--- config.mk ---
export PLATFORM = asap7
export DESIGN_NAME = muldiv_scheduler
export DESIGN_NICKNAME = d
export VERILOG_FILES = /design/src/rtl/muldiv_scheduler_pkg.sv /design/src/rtl/muldiv_core.sv /design/src/rtl/muldiv_scheduler.sv
export SDC_FILE = /design/constraint.sdc
export NUM_CORES = 1
export LEC_CHECK = 0
export BUFFER_PORTS_ARGS = -buffer_cell BUFx2_ASAP7_75t_R
export CAP_MARGIN = 20
export CORE_MARGIN = 2.5
export CORE_UTILIZATION = 45
export CORNER = WC
export CTS_CLUSTER_DIAMETER = 10
export DETAILED_ROUTE_END_ITERATION = 12
export GPL_TIMING_DRIVEN = 0
export HOLD_SLACK_MARGIN = 10.0
export MAX_ROUTING_LAYER = M5
export PLACE_DENSITY_LB_ADDON = 0.08
export SETUP_SLACK_MARGIN = 40.0
export SYNTH_ARGS = -nofsm -noshare
export SYNTH_HDL_FRONTEND = slang
export SYNTH_HIERARCHICAL = 1
export SYNTH_MINIMUM_KEEP_SIZE = 0
export SYNTH_SLANG_ARGS = --single-unit
--- constraint.sdc ---
# times in ps, capacitances in fF
create_clock -name md_i_clk -period 1220 [get_ports md_i_clk]
set_input_delay 0 -clock md_i_clk [delete_from_list [all_inputs] [get_ports md_i_clk]]
set_output_delay 0 -clock md_i_clk [all_outputs]
set_load 3 [all_outputs]
--- src/rtl/muldiv_scheduler_pkg.sv ---
// Shared types for the two-lane iterative multiply/divide unit.
package muldiv_scheduler_pkg;
   localparam int DWIDTH = 32;

   typedef enum logic [1:0] {
      MD_OP_MULT  = 2'b00,
      MD_OP_MULTU = 2'b01,
      MD_OP_DIV   = 2'b10,
      MD_OP_DIVU  = 2'b11
   } md_op_e;

   typedef enum logic [1:0] {
      MD_ST_IDLE = 2'b00,
      MD_ST_RUN  = 2'b01,
      MD_ST_DONE = 2'b10
   } md_st_e;

   function automatic logic op_signed(md_op_e op);
      return (op == MD_OP_MULT) || (op == MD_OP_DIV);
   endfunction

   function automatic logic op_div(md_op_e op);
      return (op == MD_OP_DIV) || (op == MD_OP_DIVU);
   endfunction
endpackage

--- src/rtl/muldiv_core.sv ---
// Iterative datapath: shift-add multiply / restoring divide on operand
// magnitudes, with combinational sign fix-up of the final accumulator.
module muldiv_core
   import muldiv_scheduler_pkg::*;
#(
   parameter int WIDTH = DWIDTH
) (
   input  logic             clk,
   input  logic             rst_n,
   input  logic             start,
   input  logic             step,
   input  md_op_e           op,
   input  logic [WIDTH-1:0] rs,
   input  logic [WIDTH-1:0] rt,
   output logic [WIDTH-1:0] hi_res,
   output logic [WIDTH-1:0] lo_res
);
   function automatic logic [WIDTH-1:0] mag(logic [WIDTH-1:0] v, logic sgn);
      return (sgn && v[WIDTH-1]) ? -v : v;
   endfunction

   logic             sgn, is_div;
   logic [WIDTH-1:0] rs_mag, rt_mag;
   logic [WIDTH-1:0] hi_q, lo_q, hi_in, lo_in;
   logic [WIDTH:0]   sum, shl, diff;
   logic             ge;
   logic [2*WIDTH-1:0] prod, prod_fix;

   assign sgn    = op_signed(op);
   assign is_div = op_div(op);
   assign rs_mag = mag(rs, sgn);
   assign rt_mag = mag(rt, sgn);

   // The first iteration works from a cleared accumulator, so no separate load cycle.
   assign hi_in = start ? '0 : hi_q;
   assign lo_in = start ? (is_div ? rs_mag : rt_mag) : lo_q;

   assign sum  = {1'b0, hi_in} + (lo_in[0] ? {1'b0, rs_mag} : '0);
   assign shl  = {hi_in, lo_in[WIDTH-1]};
   assign diff = shl - {1'b0, rt_mag};
   assign ge   = ~diff[WIDTH];

   always_ff @(posedge clk) begin
      if (!rst_n) begin
         hi_q <= '0;
         lo_q <= '0;
      end else if (step) begin
         if (is_div) begin
            hi_q <= ge ? diff[WIDTH-1:0] : shl[WIDTH-1:0];
            lo_q <= {lo_in[WIDTH-2:0], ge};
         end else begin
            hi_q <= sum[WIDTH:1];
            lo_q <= {sum[0], lo_in[WIDTH-1:1]};
         end
      end
   end

   assign prod     = {hi_q, lo_q};
   assign prod_fix = (sgn && (rs[WIDTH-1] ^ rt[WIDTH-1])) ? -prod : prod;

   always_comb begin
      hi_res = prod_fix[2*WIDTH-1:WIDTH];
      lo_res = prod_fix[WIDTH-1:0];
      if (is_div) begin
         if (rt == '0) begin
            hi_res = rs;
            lo_res = '1;
         end else begin
            lo_res = (sgn && (rs[WIDTH-1] ^ rt[WIDTH-1])) ? -lo_q : lo_q;
            hi_res = (sgn && rs[WIDTH-1]) ? -hi_q : hi_q;
         end
      end
   end
endmodule

--- src/rtl/muldiv_scheduler.sv ---
// Two-lane arbiter and sequencer for the shared multiply/divide unit; owns HI/LO.
module muldiv_scheduler
   import muldiv_scheduler_pkg::*;
#(
   parameter int WIDTH = DWIDTH,
   parameter int CNT_W = 6
) (
   input  logic             md_i_clk,
   input  logic             md_i_rst,
   input  logic             md_i_req0,
   input  logic             md_i_req1,
   input  logic [1:0]       md_i_op0,
   input  logic [1:0]       md_i_op1,
   input  logic [WIDTH-1:0] md_i_rs0,
   input  logic [WIDTH-1:0] md_i_rt0,
   input  logic [WIDTH-1:0] md_i_rs1,
   input  logic [WIDTH-1:0] md_i_rt1,
   input  logic             md_i_flush,
   output logic             md_o_ack0,
   output logic             md_o_ack1,
   output logic             md_o_stall0,
   output logic             md_o_stall1,
   output logic             md_o_busy,
   output logic             md_o_hilo_valid,
   output logic [WIDTH-1:0] md_o_hi,
   output logic [WIDTH-1:0] md_o_lo
);
   md_st_e           state_q, state_d;
   logic [CNT_W-1:0] cnt_q;
   logic             grant_q, grant, start, step, done_ok;
   md_op_e           op_q;
   logic [WIDTH-1:0] rs_q, rt_q, hi_res, lo_res;

   always_ff @(posedge md_i_clk) begin
      if (!md_i_rst) state_q <= MD_ST_IDLE;
      else           state_q <= state_d;
   end

   always_comb begin
      state_d = state_q;
      grant   = 1'b0;
      start   = 1'b0;
      step    = 1'b0;
      case (state_q)
         MD_ST_IDLE: if (md_i_req0 || md_i_req1) begin
            grant   = 1'b1;
            state_d = MD_ST_RUN;
         end
         MD_ST_RUN: begin
            step  = 1'b1;
            start = (cnt_q == '0);
            if (cnt_q == CNT_W'(WIDTH-1)) state_d = MD_ST_DONE;
         end
         MD_ST_DONE: state_d = MD_ST_IDLE;
         default:    state_d = MD_ST_IDLE;
      endcase
      // Squash overrides everything, including a grant pending in IDLE.
      if (md_i_flush) begin
         state_d = MD_ST_IDLE;
         grant   = 1'b0;
      end
   end

   always_ff @(posedge md_i_clk) begin
      if (!md_i_rst) begin
         cnt_q   <= '0;
         grant_q <= 1'b0;
         op_q    <= MD_OP_MULT;
         rs_q    <= '0;
         rt_q    <= '0;
         md_o_hi <= '0;
         md_o_lo <= '0;
      end else begin
         cnt_q <= (state_q == MD_ST_RUN && state_d == MD_ST_RUN) ? cnt_q + CNT_W'(1) : '0;
         if (grant) begin
            grant_q <= ~md_i_req0;
            op_q    <= md_op_e'(md_i_req0 ? md_i_op0 : md_i_op1);
            rs_q    <= md_i_req0 ? md_i_rs0 : md_i_rs1;
            rt_q    <= md_i_req0 ? md_i_rt0 : md_i_rt1;
         end
         if (done_ok) begin
            md_o_hi <= hi_res;
            md_o_lo <= lo_res;
         end
      end
   end

   muldiv_core #(.WIDTH(WIDTH)) u_core (
      .clk    (md_i_clk),
      .rst_n  (md_i_rst),
      .start  (start),
      .step   (step),
      .op     (op_q),
      .rs     (rs_q),
      .rt     (rt_q),
      .hi_res (hi_res),
      .lo_res (lo_res)
   );

   assign done_ok         = (state_q == MD_ST_DONE) && !md_i_flush;
   assign md_o_ack0       = done_ok && !grant_q;
   assign md_o_ack1       = done_ok &&  grant_q;
   assign md_o_stall0     = md_i_req0 & ~md_o_ack0;
   assign md_o_stall1     = md_i_req1 & ~md_o_ack1;
   assign md_o_busy       = (state_q != MD_ST_IDLE);
   assign md_o_hilo_valid = ~md_o_busy & ~md_i_req0 & ~md_i_req1;
endmodule

-- Word-level counts from Yosys, hierarchy flattened
Cells that the tools add are included.
- register bits: 203
- latch bits: 0
- memory bits (writable): 0
- memory bits (read-only): 0
- bits of input ports: 137
- output and inout port bits: 70
- word-level logic and storage cells: 81
- memories: 0
- $add $sub $neg: 8
- multipliers: 0
- divide/modulo/power cells: 0
- magnitude comparators: 0
- equality and inequality tests: 6
- shift operators: 0
- muxes and demuxes: 28
- bitwise gates (word level): 11
- reductions and logical operators: 18
- operator list (cell ; count):
    $mux W32 ; 17
    $neg A32 Y32 ; 4
    $mux W64 ; 1
    $neg A64 Y64 ; 1
    $add A32 B33 Y33 ; 1
    $sub A33 B32 Y33 ; 1
    $logic_not A32 Y1 ; 1
    $mux W2 ; 4
    $logic_and A1 B1 Y1 ; 7
    $add A6 B1 Y6 const B ; 1
    $eq A2 B2 Y1 const B ; 3
    $eq A6 B5 Y1 const B ; 1
    $logic_not A6 Y1 ; 1
    $not A1 Y1 ; 6
    $mux W1 ; 5
    $and A1 B1 Y1 ; 4
    $eq A2 B1 Y1 const B ; 2
    $logic_not A2 Y1 ; 2
    $pmux W2 S2 ; 1
    $logic_or A1 B1 Y1 ; 3
    $logic_not A1 Y1 ; 2
    $reduce_and A2 Y1 ; 1
    $reduce_bool A2 Y1 ; 1
    $xor A1 B1 Y1 ; 1

-- Logic depth before layout (Yosys ltp)
Gate-level depths: netlist (run 1).
- word-level depth: 9
- depth in mapped cells: 27
- depth with buffers taken out: 21

-- Modules after synthesis
The synthesis (run 1) kept the hierarchy.
- by module, submodules not included (module ; instances ; cells an instance ; area an instance (sq um) ; sequential area each (sq um)):
    muldiv_core ; 1 ; 2079 ; 234.286 ; 18.662
    muldiv_scheduler ; 1 ; 912 ; 107.834 ; 40.532

-- Worst setup path after synthesis (run 1)
Ideal clock, no wire load.
- path kind: flip-flop to flip-flop
- from: register state_q[0]
- to: register u_core.hi_q[29]
- setup time: 29.7 ps
- data arrival time: 1166.5 ps
- data required time: 1190.3 ps
- slack: 23.8 ps
- stages on the path, launching flop included: 26
- buffers on the path: 6
- period minus slack after synthesis: 1196.2 ps
- path through: DFFHQNx1 > INVx1 > BUFx3 > BUFx2 > AND2x2 > AND4x1 > BUFx2 > INVx1 > AND2x2 > OR2x2 > BUFx2 > BUFx2 > BUFx2 > NOR2x1 > FAx1 > AO221x1 > AO222x2 > AND3x1 > OA211x2 > OAI21x1 > AO221x1 > AO221x1 > OA211x2 > XNOR2x2 > OA21x2 > AOI221x1
- elaborated cells on any way between the ends: 10
- classes of those cells: add/sub: 2; eq/ne: 1; mux: 7
- RTL lines (item ; RTL line ; text):
    from (decl) ; muldiv_scheduler.sv:28 ; md_st_e state_q, state_d;
    from (signal assigned) ; muldiv_scheduler.sv:36 ; else state_q <= state_d;
    $eq A2 B1 Y1 ; muldiv_scheduler.sv:44 ; case (state_q)
    $mux W1 ; muldiv_scheduler.sv:44 ;
    net step ; muldiv_scheduler.sv:30 ; logic grant_q, grant, start, step, done_ok;
    to (signal assigned) ; muldiv_core.sv:49 ; hi_q <= ge ? diff[WIDTH-1:0] : shl[WIDTH-1:0];
    to (signal assigned) ; muldiv_core.sv:52 ; hi_q <= sum[WIDTH:1];
    to (decl) ; muldiv_core.sv:24 ; logic [WIDTH-1:0] hi_q, lo_q, hi_in, lo_in;
The timed path passes the listed nets, and every way through them passes these cells.
A chain may end at the register's enable or synchronous reset.

-- Final worst setup path (run 1)
- from: register rs_q[0]
- to: register u_core.hi_q[16]
- longest elaborated chain between the ends: 7
- elaborated cells on any way between the ends: 9
- classes of those cells: add/sub: 3; mux: 6
- ends and longest elaborated chain (item ; RTL line ; text):
    from (decl) ; muldiv_scheduler.sv:32 ; logic [WIDTH-1:0] rs_q, rt_q, hi_res, lo_res;
    from (signal assigned) ; muldiv_scheduler.sv:78 ; rs_q <= md_i_req0 ? md_i_rs0 : md_i_rs1;
    $neg A32 Y32 ; muldiv_core.sv:19 ; return (sgn && v[WIDTH-1]) ? -v : v;
    $mux W32 * ; muldiv_core.sv:19 ;
    $mux W32 (2 in a row) ; muldiv_core.sv:36 ; assign lo_in = start ? (is_div ? rs_mag : rt_mag) : lo_q;
    $mux W32 / $sub A33 B32 Y33 (equally long branches) ; muldiv_core.sv:38, muldiv_core.sv:40 ;
    $add A32 B33 Y33 / $mux W32 (equally long branches) ; muldiv_core.sv:38, muldiv_core.sv:49 ;
    $mux W32 * ; muldiv_core.sv:48 ; if (is_div) begin
Mark *: on every way between the ends. The rest lies on a longest branch, timed or not.

==> flow_results.xml, run 1 <==
<?xml version="1.0" encoding="UTF-8"?>
<metrics>
  <group name="cells_and_area">
    <metric name="mostFrequentLayoutCell" unit="">BUFx2_ASAP7_75t_R</metric>
    <metric name="fin_nets" unit="">3654</metric>
    <metric name="antenna_cells_inserted" unit="">0</metric>
    <metric name="layout.cell_area.non_filler" unit="um2">398</metric>
    <metric name="final_cell_mix" unit="">BUFx2_ASAP7_75t_R, AO21x1_ASAP7_75t_R, OA211x2_ASAP7_75t_R</metric>
    <metric name="final_layout_size_suffix_gt1_frac" unit="">0.540</metric>
    <metric name="final_core_utilization" unit="">0.531</metric>
    <metric name="layout-area-overhead-vs-synth" unit="%">16.3</metric>
  </group>
  <group name="routing">
    <metric name="wl_m4" unit="um">1600</metric>
    <metric name="wirelength" unit="um">11900</metric>
    <metric name="drt-initial-drc-count" unit="">724</metric>
    <metric name="vias" unit="">31300</metric>
    <metric name="drt-pass1-iter-count" unit="">4</metric>
    <metric name="routed_length_on_m2" unit="um">4350</metric>
    <metric name="detail_route.drc_violations" unit="">0</metric>
    <metric name="routed_wire_length_per_instance" unit="um">3.15</metric>
    <metric name="m3WireLength" unit="um">5590</metric>
    <metric name="post_route_ant_nets" unit="">0</metric>
    <metric name="via_per_inst" unit="">8.28</metric>
  </group>
  <group name="worst_setup_path">
    <metric name="critical_path.max_fanout" unit="">10</metric>
    <metric name="critPathKind" unit="">reg -&gt; reg</metric>
    <metric name="critPathSlowestCell" unit="">DFFHQNx1_ASAP7_75t_R</metric>
    <metric name="cp.arrival" unit="ps">1329</metric>
    <metric name="worst_path_most_repeated_cell" unit="">BUFx6f_ASAP7_75t_R</metric>
    <metric name="r2r_setup_slack" unit="ps">0.4</metric>
    <metric name="startpoint_type" unit="">register</metric>
    <metric name="worstPathRequired" unit="ps">1330</metric>
    <metric name="ff2ff_path_depth" unit="">28</metric>
    <metric name="worst_r2r_startpoint" unit="">rs_q[0]$_SDFFE_PN0P_</metric>
    <metric name="timing.critical_path.slowest_cell_delay" unit="ps">73</metric>
    <metric name="endpoint_kind" unit="">register</metric>
    <metric name="worst_r2r_endpoint" unit="">u_core/hi_q[16]$_SDFFE_PN0P_</metric>
  </group>
  <group name="hold_path">
    <metric name="timing.hold.worst.class" unit="">in -&gt; reg</metric>
    <metric name="timing.hold.worst.start" unit="">md_i_rt0[4]</metric>
    <metric name="whs_path_depth" unit="">6</metric>
    <metric name="whs_endpoint" unit="">rt_q[4]$_SDFFE_PN0P_</metric>
  </group>
  <group name="place">
    <metric name="detailed_place.area" unit="um2">365</metric>
    <metric name="post-dp-hpwl" unit="um">9570</metric>
    <metric name="place.port_buffers" unit="">206</metric>
    <metric name="finalWeightedCongestion" unit="">0.742</metric>
  </group>
  <group name="timing">
    <metric name="count_of_pins_over_their_slew_limit" unit="">0</metric>
    <metric name="max_slew_headroom" unit="">0.421</metric>
    <metric name="min_period_over_period" unit="">1.00</metric>
    <metric name="fmaxAchievable" unit="GHz">0.820</metric>
    <metric name="setup_violations" unit="">0</metric>
    <metric name="fin_skew" unit="ps">16.1</metric>
    <metric name="rsz0062_at_grt" unit="">yes</metric>
    <metric name="finalHoldViolations" unit="">0</metric>
    <metric name="finalCriticalPeriod" unit="ps">1220</metric>
    <metric name="worst_slew_pin_slew" unit="ps">185</metric>
  </group>
  <group name="floorplan">
    <metric name="die_x" unit="um">32.6</metric>
    <metric name="initial_core_util" unit="">0.456</metric>
    <metric name="floorplan.die_area" unit="um2">1060</metric>
    <metric name="placeableCoreArea" unit="um2">750</metric>
    <metric name="boundaryPins" unit="">207</metric>
    <metric name="die_h" unit="um">32.6</metric>
    <metric name="row_count" unit="">101</metric>
  </group>
  <group name="cts">
    <metric name="tritoncts_num_sinks" unit="">203</metric>
    <metric name="clkSlewWorstSetupHoldPaths" unit="ps">20</metric>
    <metric name="clock_tree.buffer_depth" unit="">3</metric>
    <metric name="cts_inserted_buffers" unit="">20</metric>
    <metric name="cts_tree" unit="">done</metric>
    <metric name="clk_root_buffer_cell" unit="">BUFx8_ASAP7_75t_R</metric>
    <metric name="cts-htree-levels" unit="">1</metric>
    <metric name="clk_latency" unit="ps">137</metric>
  </group>
  <group name="logic_synthesis">
    <metric name="synth_top_area_cell" unit="">DFFHQNx1_ASAP7_75t_R</metric>
    <metric name="synth.yosys.seq_area_share" unit="">0.173</metric>
    <metric name="synth_seq_cells" unit="">203</metric>
    <metric name="netlist-cell-type-count" unit="">54</metric>
    <metric name="synth_async_sr_flop_share" unit="">0</metric>
    <metric name="postSynthNetCount" unit="">3130</metric>
    <metric name="post_synthesis_cells" unit="">2991</metric>
    <metric name="ys.warnings.count" unit="">33</metric>
    <metric name="synth_top_flop_cell" unit="">DFFHQNx1_ASAP7_75t_R</metric>
    <metric name="synthesis.area_per_instance" unit="um2">0.114</metric>
    <metric name="mappedNetlistArea" unit="um2">342</metric>
    <metric name="synth.top_cells.by_area" unit="">DFFHQNx1_ASAP7_75t_R, AO21x1_ASAP7_75t_R, OA211x2_ASAP7_75t_R</metric>
    <metric name="synth.top_cell.area_share" unit="">0.173</metric>
  </group>
  <group name="pwr">
    <metric name="internal_power" unit="W">0.000484</metric>
    <metric name="seqPwrFrac" unit="">0.225</metric>
    <metric name="clock_network_fraction_of_total_power" unit="">0.221</metric>
    <metric name="pwr-share-comb" unit="">0.555</metric>
    <metric name="switching_share" unit="">0.373</metric>
    <metric name="vdd.ir_drop.worst" unit="V">0.00200</metric>
    <metric name="switching_power" unit="W">0.000292</metric>
    <metric name="power.static_leakage" unit="nW">5490</metric>
    <metric name="power_per_cell_area" unit="nW/um2">1960</metric>
  </group>
  <group name="global_routing">
    <metric name="largest_net_degree_at_the_start_of_global_routing" unit="">20</metric>
    <metric name="gr-total-overflow" unit="">0</metric>
    <metric name="first_global_vias" unit="">27100</metric>
    <metric name="grt_first_pass_wirelength" unit="um">16700</metric>
    <metric name="track_usage" unit="">0.165</metric>
  </group>
  <group name="run_status">
    <metric name="run_status" unit="">complete, no violations</metric>
  </group>
  <group name="job">
    <metric name="maxCapViolCount" unit="">0</metric>
  </group>
</metrics>
## routing by layer
layer / up-vias / part of all wire / GRT usage
M6: 0 / 0 / -
M7: - / 0 / -
M5: 0 / 0.030 / 0.0241
M3: 2460 / 0.47 / 0.257
M2: 17100 / 0.37 / 0.292
M4: 273 / 0.13 / 0.0422
M1: 11400 / - / -
## stage by stage
step	setup TNS [ps]	hold WS [ps]	setup WS [ps]	std cells	total power [W]
finish	0	15.8	0.420	3781	0.000781
CTS	-131	10.1	-17.6	3771	0.000771
detailed placement	-5119	85.4	-194	3450	0.000577
global placement	-5287	85.1	-200	3450	0.000574
global route	-353	10.8	-24.8	3781	0.000800
floorplan	0	26.9	37.8	2991	0.000514
## cell usage after synthesis, drive strengths merged (6+ instances only)
cell type,n
AND2,204
AND3,139
AND4,45
AND5,17
AO21,381
AO22,6
AO221,27
AO31,16
AO32,12
AOI21,29
AOI211,35
BUF,428
DFFHQN,203
INV,205
MAJ,34
NAND2,116
NAND3,18
NOR2,99
NOR3,10
OA21,76
OA211,238
OA22,6
OA31,29
OAI21,63
OR2,87
OR3,95
OR4,112
OR5,11
XNOR2,170
XOR2,59
## worst max path at each step
stage	slack (ps)	start	to
global placement	-200	state_q[0]$_SDFF_PN0_	u_core/hi_q[6]$_SDFFE_PN0P_
floorplan	38	rt_q[0]$_SDFFE_PN0P_	u_core/hi_q[7]$_SDFFE_PN0P_
global route	-25	rt_q[0]$_SDFFE_PN0P_	u_core/hi_q[6]$_SDFFE_PN0P_
detailed placement	-194	state_q[0]$_SDFF_PN0_	u_core/hi_q[6]$_SDFFE_PN0P_
CTS	-18	rt_q[3]$_SDFFE_PN0P_	u_core/hi_q[16]$_SDFFE_PN0P_
finish	0.4	rs_q[0]$_SDFFE_PN0P_	u_core/hi_q[16]$_SDFFE_PN0P_
## sequential cells by signal, summed over array words and instances (netlist names)
register and cells:
md_o_hi 32, md_o_lo 32, rs_q 32, rt_q 32, u_core/hi_q 32, u_core/lo_q 32
cnt_q 6, op_q 2, state_q 2, grant_q 1
## worst max-delay path, delay by kind of cell (launching register included)
| family | cells | cell delay [ps] |
|---|---|---|
| fa+ha+maj | 1 | 52 |
| simple gates | 6 | 238 |
| compound gates | 13 | 515 |
| buf+inv | 8 | 300 |
| flops | 1 | 73 |
## power by group through the flow
stage / sequential (W) / combinational (W) / clock [W]
after global routing: 0.000176 / 0.000445 / 0.000179
final: 0.000175 / 0.000433 / 0.000172
after global placement: 0.000180 / 0.000394 / 0
after CTS: 0.000175 / 0.000423 / 0.000173
after floorplan: 0.000178 / 0.000336 / 0
after detailed placement: 0.000180 / 0.000397 / 0
## logic make-up (layout without fill, tap and decap cells)
| logic type | after synthesis | after routing | synth area share |
|---|---|---|---|
| XOR/XNOR | 229 | 229 | 0.108 |
| flip-flops | 203 | 203 | 0.173 |
| AND/OR/NAND/NOR | 953 | 953 | 0.260 |
| AO/OA/AOI/OAI | 937 | 937 | 0.311 |
| adder cells (fa/ha/maj) | 36 | 36 | 0.0142 |
| buffers and inverters | 633 | 1170 | 0.134 |
## area by class of cell
class                      instances  area (um2)
fill                            4263         352
multi-input combinational       2155         238
sequential                       203        59.2
buffer                           428        37.7
timing repair buffer             502        37.4
inverter                         205        9.05
tap                              253        7.38
clock buffer                      23        6.60
clock inverter                    12        2.48
## repair_timing
item	in CTS	in global routing
hold buffers	256	2
pin swaps	31	23
setup endpoints to repair	33	33
setup buffers	29	8
endpoints found under the hold margin	73	2
cloned	1	0
gates resized for setup	62	10
(Power assumes the default switching activity.)
==> inputs of run 2 (changes only) <==
--- a/config.mk
+++ b/config.mk
@@ -7,6 +7,7 @@
 export LEC_CHECK = 0
 export BUFFER_PORTS_ARGS = -buffer_cell BUFx2_ASAP7_75t_R
 export CAP_MARGIN = 20
+export CORE_ASPECT_RATIO = 1.1
 export CORE_MARGIN = 2.5
 export CORE_UTILIZATION = 45
 export CORNER = WC
@@ -15,7 +16,7 @@
 export GPL_TIMING_DRIVEN = 0
 export HOLD_SLACK_MARGIN = 10.0
 export MAX_ROUTING_LAYER = M5
-export PLACE_DENSITY_LB_ADDON = 0.08
+export PLACE_DENSITY = 0.73
 export SETUP_SLACK_MARGIN = 40.0
 export SYNTH_ARGS = -nofsm -noshare
 export SYNTH_HDL_FRONTEND = slang
==> run 2 against run 1 <==
  * Non-clock buffer count is 16 lower
  * Sequential cell count stayed put
  * Largest cell class unchanged
  * First-iteration DRC count is 10% higher
  * Worst setup slack better by 33 ps
  * Global-route usage is 1.2 points lower
  * Largest power group unchanged
==> flow_results.xml, run 2 (synthesis results as in run 1) <==
<?xml version="1.0" encoding="UTF-8"?>
<metrics>
  <group name="cells_and_area">
    <metric name="antenna_cells_inserted" unit="">0</metric>
    <metric name="mostFrequentLayoutCell" unit="">BUFx2_ASAP7_75t_R</metric>
    <metric name="final_cell_count_no_fill" unit="">3779</metric>
    <metric name="layout-area-overhead-vs-synth" unit="%">16.1</metric>
    <metric name="final_layout_size_suffix_gt1_frac" unit="">0.538</metric>
    <metric name="layout.cell_area.non_filler" unit="um2">397</metric>
    <metric name="fillerInstances" unit="">3908</metric>
    <metric name="fin_nets" unit="">3639</metric>
    <metric name="final_cell_mix" unit="">BUFx2_ASAP7_75t_R, AO21x1_ASAP7_75t_R, OA211x2_ASAP7_75t_R</metric>
    <metric name="final_core_utilization" unit="">0.529</metric>
  </group>
  <group name="job">
    <metric name="maxCapViolCount" unit="">0</metric>
  </group>
  <group name="routing">
    <metric name="detail_route.drc_violations" unit="">0</metric>
    <metric name="wirelength" unit="um">11000</metric>
    <metric name="via_per_inst" unit="">8.11</metric>
    <metric name="vias" unit="">30600</metric>
    <metric name="drt-initial-drc-count" unit="">799</metric>
    <metric name="wl_m4" unit="um">1630</metric>
    <metric name="routed_length_on_m2" unit="um">3730</metric>
    <metric name="drt-pass1-iter-count" unit="">4</metric>
    <metric name="m3WireLength" unit="um">5110</metric>
    <metric name="routed_wire_length_per_instance" unit="um">2.92</metric>
    <metric name="post_route_ant_nets" unit="">0</metric>
  </group>
  <group name="worst_setup_path">
    <metric name="worst_r2r_startpoint" unit="">rt_q[0]$_SDFFE_PN0P_</metric>
    <metric name="critical_path.max_fanout" unit="">5</metric>
    <metric name="endpoint_kind" unit="">register</metric>
    <metric name="critPathSlowestCell" unit="">DFFHQNx1_ASAP7_75t_R</metric>
    <metric name="cp.arrival" unit="ps">1306</metric>
    <metric name="r2r_setup_slack" unit="ps">33</metric>
    <metric name="timing.critical_path.slowest_cell_delay" unit="ps">79</metric>
    <metric name="startpoint_type" unit="">register</metric>
    <metric name="ff2ff_path_depth" unit="">26</metric>
    <metric name="worst_r2r_endpoint" unit="">u_core/hi_q[25]$_SDFFE_PN0P_</metric>
    <metric name="worstPathRequired" unit="ps">1339</metric>
    <metric name="critPathKind" unit="">reg -&gt; reg</metric>
  </group>
  <group name="cts">
    <metric name="tritoncts_num_sinks" unit="">203</metric>
    <metric name="clkSlewWorstSetupHoldPaths" unit="ps">19</metric>
    <metric name="cts-htree-levels" unit="">1</metric>
    <metric name="cts_tree" unit="">done</metric>
    <metric name="clk_root_buffer_cell" unit="">BUFx8_ASAP7_75t_R</metric>
    <metric name="clk_latency" unit="ps">134</metric>
    <metric name="clock_tree.buffer_depth" unit="">3</metric>
    <metric name="cts_inserted_buffers" unit="">21</metric>
  </group>
  <group name="pwr">
    <metric name="totalPowerFinal" unit="W">0.000782</metric>
    <metric name="power_per_cell_area" unit="nW/um2">1970</metric>
    <metric name="power.static_leakage" unit="nW">5450</metric>
    <metric name="vdd.ir_drop.worst" unit="V">0.00128</metric>
  </group>
  <group name="timing">
    <metric name="finalHoldViolations" unit="">0</metric>
    <metric name="max_slew_headroom" unit="">0.361</metric>
    <metric name="worst_slew_pin_slew" unit="ps">204</metric>
    <metric name="setup_violations" unit="">0</metric>
    <metric name="count_of_pins_over_their_slew_limit" unit="">0</metric>
    <metric name="rsz0062_at_grt" unit="">yes</metric>
    <metric name="fmaxAchievable" unit="GHz">0.843</metric>
    <metric name="min_period_over_period" unit="">0.973</metric>
    <metric name="fin_skew" unit="ps">14.9</metric>
    <metric name="finalCriticalPeriod" unit="ps">1187</metric>
  </group>
  <group name="hold_path">
    <metric name="whs_path_depth" unit="">6</metric>
    <metric name="timing.hold.worst.start" unit="">md_i_rs0[13]</metric>
    <metric name="timing.hold.worst.class" unit="">in -&gt; reg</metric>
    <metric name="whs_endpoint" unit="">rs_q[13]$_SDFFE_PN0P_</metric>
  </group>
  <group name="run_status">
    <metric name="run_status" unit="">complete, no violations</metric>
  </group>
  <group name="global_routing">
    <metric name="grt_first_pass_wirelength" unit="um">15600</metric>
    <metric name="track_usage" unit="">0.154</metric>
    <metric name="first_global_vias" unit="">26000</metric>
    <metric name="largest_net_degree_at_the_start_of_global_routing" unit="">22</metric>
    <metric name="gr-total-overflow" unit="">0</metric>
  </group>
  <group name="floorplan">
    <metric name="row_count" unit="">106</metric>
    <metric name="die_x" unit="um">31.3</metric>
    <metric name="placeableCoreArea" unit="um2">751</metric>
    <metric name="die_h" unit="um">33.9</metric>
    <metric name="boundaryPins" unit="">207</metric>
    <metric name="floorplan.die_area" unit="um2">1060</metric>
    <metric name="initial_core_util" unit="">0.455</metric>
  </group>
  <group name="place">
    <metric name="finalWeightedCongestion" unit="">0.801</metric>
    <metric name="place.port_buffers" unit="">206</metric>
    <metric name="post-dp-hpwl" unit="um">8780</metric>
    <metric name="dp_cells" unit="">3463</metric>
    <metric name="detailed_place.area" unit="um2">365</metric>
  </group>
</metrics>
run 2: cell types whose count changed in the layout (fill, tap and decap cells not counted), moves of 2 or more:
cell	delta
BUFx2_ASAP7_75t_R	-5
AND2x4_ASAP7_75t_R	-6
CKINVDCx12_ASAP7_75t_R	+2
BUFx3_ASAP7_75t_R	-8
AND2x2_ASAP7_75t_R	+6
BUFx6f_ASAP7_75t_R	-3
BUFx4f_ASAP7_75t_R	-2
run 2: where the power goes:
part	internal (W)	switching, W	total (W)
sequential	0.000168	0.00000586	0.000175
combinational	0.000216	0.000209	0.000430
clock	0.0000980	0.0000794	0.000178
total	0.000482	0.000294	0.000782
run 2: how the worst max path moves through the flow:
stage / from / end / slack, ps / cells past startpoint
2_1_floorplan: rt_q[0]$_SDFFE_PN0P_ / u_core/hi_q[7]$_SDFFE_PN0P_ / 38 / 27
5_1_grt: rt_q[0]$_SDFFE_PN0P_ / u_core/hi_q[25]$_SDFFE_PN0P_ / 15 / 26
6_report: rt_q[0]$_SDFFE_PN0P_ / u_core/hi_q[25]$_SDFFE_PN0P_ / 33 / 26
3_5_place_dp: state_q[0]$_SDFF_PN0_ / u_core/hi_q[24]$_SDFFE_PN0P_ / -156 / 27
3_3_place_gp: state_q[0]$_SDFF_PN0_ / u_core/hi_q[24]$_SDFFE_PN0P_ / -156 / 27
4_1_cts: rt_q[3]$_SDFFE_PN0P_ / u_core/hi_q[25]$_SDFFE_PN0P_ / 39 / 26
run 2: metal layers:
| layer | global-route usage | part of all wire | up-vias |
|---|---|---|---|
| M7 | - | 0 | - |
| M6 | - | 0 | 0 |
| M5 | 0.0374 | 0.052 | 0 |
| M4 | 0.0459 | 0.15 | 294 |
| M3 | 0.234 | 0.46 | 2411 |
| M2 | 0.258 | 0.34 | 16500 |
| M1 | - | - | 11400 |
run 2: final cells by class:
| class | instances | area [um2] | share of cell area |
|---|---|---|---|
| clock inverter | 13 | 3.05 | 0.00767 |
| inverter | 205 | 9.04 | 0.0228 |
| tap | 266 | 7.76 | 0.0195 |
| timing repair buffer | 486 | 35.8 | 0.0900 |
| clock buffer | 23 | 6.58 | 0.0166 |
| multi-input combinational | 2155 | 238 | 0.599 |
| buffer | 428 | 38.0 | 0.0958 |
| sequential | 203 | 59.2 | 0.149 |
run 2: what timing repair did:
item                                    in CTS  in global routing
gates resized for setup                     34                 20
hold buffers                               242                  0
endpoints found under the hold margin       73                  0
setup buffers                               23                 13
endpoints found under the setup margin      33                 29
pin swaps                                   17                 26
gates cloned                                 1                  1
run 2: critical path: cells and delay by family, from the launching register on:
kind                     cells  cell delay (ps)
AO/OA/AOI/OAI               12              520
adder cells (fa/ha/maj)      1               55
buffers and inverters        6              158
flip-flops                   1               79
AND/OR/NAND/NOR              7              356
run 2: stage by stage:
stage          setup TNS, ps  worst slack [ps]  hold slack (ps)
6_report                   0              33.2             16.7
5_1_grt                    0              15.2             10.9
4_1_cts                    0              38.9             10.3
3_5_place_dp           -4128              -156             86.5
3_3_place_gp           -4072              -156             87.9
2_1_floorplan              0              37.8             26.9
==> inputs of run 3 (changes only) <==
--- a/config.mk
+++ b/config.mk
@@ -8,7 +8,6 @@
 export BUFFER_PORTS_ARGS = -buffer_cell BUFx2_ASAP7_75t_R
 export CAP_MARGIN = 20
 export CORE_ASPECT_RATIO = 1.1
-export CORE_MARGIN = 2.5
 export CORE_UTILIZATION = 45
 export CORNER = WC
 export CTS_CLUSTER_DIAMETER = 10
@@ -18,6 +17,7 @@
 export MAX_ROUTING_LAYER = M5
 export PLACE_DENSITY = 0.73
 export SETUP_SLACK_MARGIN = 40.0
+export SKIP_CTS_REPAIR_TIMING = 1
 export SYNTH_ARGS = -nofsm -noshare
 export SYNTH_HDL_FRONTEND = slang
 export SYNTH_HIERARCHICAL = 1
==> run 3 against run 2 <==
  * The flow now finishes with violations (negative setup slack)
  * Via count is 1.1% lower
  * Sequential cell count unchanged
  * Sequential share of layout area up 0.10 points
  * Critical path type unchanged
  * Critical endpoint unchanged
  * Largest cell class unchanged
==> flow_results.xml, run 3 (synthesis results as in run 1) <==
<?xml version="1.0" encoding="UTF-8"?>
<metrics>
  <group name="global_routing">
    <metric name="global_route.usage.m3" unit="">0.272</metric>
    <metric name="grt_first_pass_wirelength" unit="um">14900</metric>
    <metric name="global_route.peak_usage_layer" unit="">M2</metric>
    <metric name="global_route.usage.m2" unit="">0.320</metric>
    <metric name="grt_util_m4" unit="">0.0396</metric>
    <metric name="first_global_vias" unit="">24700</metric>
    <metric name="gr-total-overflow" unit="">0</metric>
    <metric name="largest_net_degree_at_the_start_of_global_routing" unit="">21</metric>
    <metric name="track_usage" unit="">0.179</metric>
  </group>
  <group name="floorplan">
    <metric name="die_h" unit="um">30.9</metric>
    <metric name="initial_core_util" unit="">0.455</metric>
    <metric name="floorplan.die_area" unit="um2">875</metric>
    <metric name="row_count" unit="">106</metric>
    <metric name="boundaryPins" unit="">207</metric>
    <metric name="placeableCoreArea" unit="um2">751</metric>
    <metric name="die_x" unit="um">28.3</metric>
  </group>
  <group name="worst_setup_path">
    <metric name="timing.critical_path.slowest_cell_delay" unit="ps">81</metric>
    <metric name="critical_path.top_delay_family" unit="">compound AO/OA/AOI/OAI gates</metric>
    <metric name="worstPathRequired" unit="ps">1341</metric>
    <metric name="critical_path.max_fanout" unit="">5</metric>
    <metric name="critPathBufInv" unit="">6</metric>
    <metric name="critPathKind" unit="">reg -&gt; reg</metric>
    <metric name="critPathSlowestCell" unit="">OR5x1_ASAP7_75t_R</metric>
    <metric name="endpoint_kind" unit="">register</metric>
    <metric name="cp.arrival" unit="ps">1367</metric>
    <metric name="startpoint_type" unit="">register</metric>
  </group>
  <group name="cells_and_area">
    <metric name="fin_nets" unit="">3599</metric>
    <metric name="antenna_cells_inserted" unit="">0</metric>
    <metric name="layout-area-overhead-vs-synth" unit="%">15.3</metric>
    <metric name="mostFrequentLayoutCell" unit="">BUFx2_ASAP7_75t_R</metric>
    <metric name="final_layout_size_suffix_gt1_frac" unit="">0.533</metric>
    <metric name="final_core_utilization" unit="">0.525</metric>
    <metric name="fillerInstances" unit="">3968</metric>
    <metric name="final_cell_mix" unit="">BUFx2_ASAP7_75t_R, AO21x1_ASAP7_75t_R, OA211x2_ASAP7_75t_R</metric>
  </group>
  <group name="place">
    <metric name="finalWeightedCongestion" unit="">0.798</metric>
    <metric name="worst_setup_slack_before_clock_tree_synthesis" unit="ps">-155</metric>
    <metric name="place.port_buffers" unit="">206</metric>
    <metric name="post-dp-hpwl" unit="um">8510</metric>
  </group>
  <group name="routing">
    <metric name="detail_route.drc_violations" unit="">0</metric>
    <metric name="wirelength" unit="um">10800</metric>
    <metric name="post_route_ant_nets" unit="">0</metric>
    <metric name="via_per_inst" unit="">8.11</metric>
    <metric name="vias" unit="">30300</metric>
    <metric name="routed_wire_length_per_instance" unit="um">2.88</metric>
    <metric name="drt-initial-drc-count" unit="">691</metric>
    <metric name="drt-pass1-iter-count" unit="">7</metric>
  </group>
  <group name="timing">
    <metric name="postLayoutSetupSlackWorst" unit="ps">-26.4</metric>
    <metric name="finalCriticalPeriod" unit="ps">1246</metric>
    <metric name="tns" unit="ps">-334</metric>
    <metric name="rsz0062_at_grt" unit="">yes</metric>
    <metric name="min_period_over_period" unit="">1.02</metric>
    <metric name="setup_violations" unit="">25</metric>
    <metric name="fmaxAchievable" unit="GHz">0.802</metric>
    <metric name="finalHoldViolations" unit="">0</metric>
    <metric name="worst_slew_pin_slew" unit="ps">194</metric>
    <metric name="count_of_pins_over_their_slew_limit" unit="">0</metric>
    <metric name="max_slew_headroom" unit="">0.395</metric>
    <metric name="fin_skew" unit="ps">14.1</metric>
  </group>
  <group name="cts">
    <metric name="cts_tree" unit="">done</metric>
    <metric name="clk_root_buffer_cell" unit="">BUFx8_ASAP7_75t_R</metric>
    <metric name="cts_inserted_buffers" unit="">21</metric>
    <metric name="tritoncts_num_sinks" unit="">203</metric>
    <metric name="clk_latency" unit="ps">135</metric>
    <metric name="clock_tree.buffer_depth" unit="">3</metric>
    <metric name="clkSlewWorstSetupHoldPaths" unit="ps">20</metric>
    <metric name="cts-htree-levels" unit="">1</metric>
  </group>
  <group name="pwr">
    <metric name="power.static_leakage" unit="nW">5390</metric>
    <metric name="power_per_cell_area" unit="nW/um2">1970</metric>
    <metric name="vdd.ir_drop.worst" unit="V">0.00120</metric>
  </group>
  <group name="job">
    <metric name="maxCapViolCount" unit="">0</metric>
  </group>
  <group name="hold_path">
    <metric name="timing.hold.worst.class" unit="">in -&gt; reg</metric>
  </group>
  <group name="run_status">
    <metric name="violated_checks" unit="">negative setup slack</metric>
    <metric name="run_status" unit="">complete, but fails checks</metric>
  </group>
</metrics>
==> run 3: worst paths after layout <==
kind                                           start                           end  slack [ps]  cells after the start
worst max-delay path            rt_q[3]$_SDFFE_PN0P_  u_core/hi_q[25]$_SDFFE_PN0P_         -26                     26
worst min-delay path                    md_i_rs0[21]         rs_q[21]$_SDFFE_PN0P_          13                      6
worst max register to register  rt_q[3]$_SDFFE_PN0P_  u_core/hi_q[25]$_SDFFE_PN0P_         -26                     26
worst min register to register   cnt_q[5]$_SDFF_PN0_         state_q[1]$_SDFF_PN0_          85                      1
==> run 3: area by class of cell <==
cell class,instances,area [um2],area share
Inverter,205,9.03,0.0229
Timing Repair Buffer,446,33.2,0.0843
Clock inverter,13,3.15,0.00799
Buffer,428,37.4,0.0949
Multi-Input combinational cell,2155,238,0.603
Clock buffer,23,6.58,0.0167
Tap cell,266,7.76,0.0197
Sequential cell,203,59.2,0.150
==> run 3: stage by stage <==
stage	hold WS, ps	cell area [um2]	total power, W	instances
floorplan	26.9	342	0.000514	2991
global placement	85.2	365	0.000573	3463
detailed placement	84.9	365	0.000574	3463
CTS	-40.2	375	0.000747	3499
global route	8.86	394	0.000796	3739
finish	13.3	394	0.000778	3739
==> run 3: metal layers <==
layer  routed length, um  share of wire  vias to the layer above
M7                     0              0                        -
M6                     0              0                        0
M5                   499          0.046                        0
M4                  1520           0.14                      285
M3                  5070           0.47                     2466
M2                  3670           0.34                    16200
M1                     -              -                    11300
==> run 3: power by group <==
group	switching, W	internal, W	leakage, nW
Sequential	0.00000601	0.000168	538
Clock	0.0000786	0.0000974	177
Combinational	0.000208	0.000215	4680
==> run 3: worst min-delay path: stages <==
cell and delay, ps:
BUFx2_ASAP7_75t_R 18, AND2x2_ASAP7_75t_R 26, AO21x1_ASAP7_75t_R 19, BUFx2_ASAP7_75t_R 22, OA211x2_ASAP7_75t_R 36, BUFx6f_ASAP7_75t_R 22
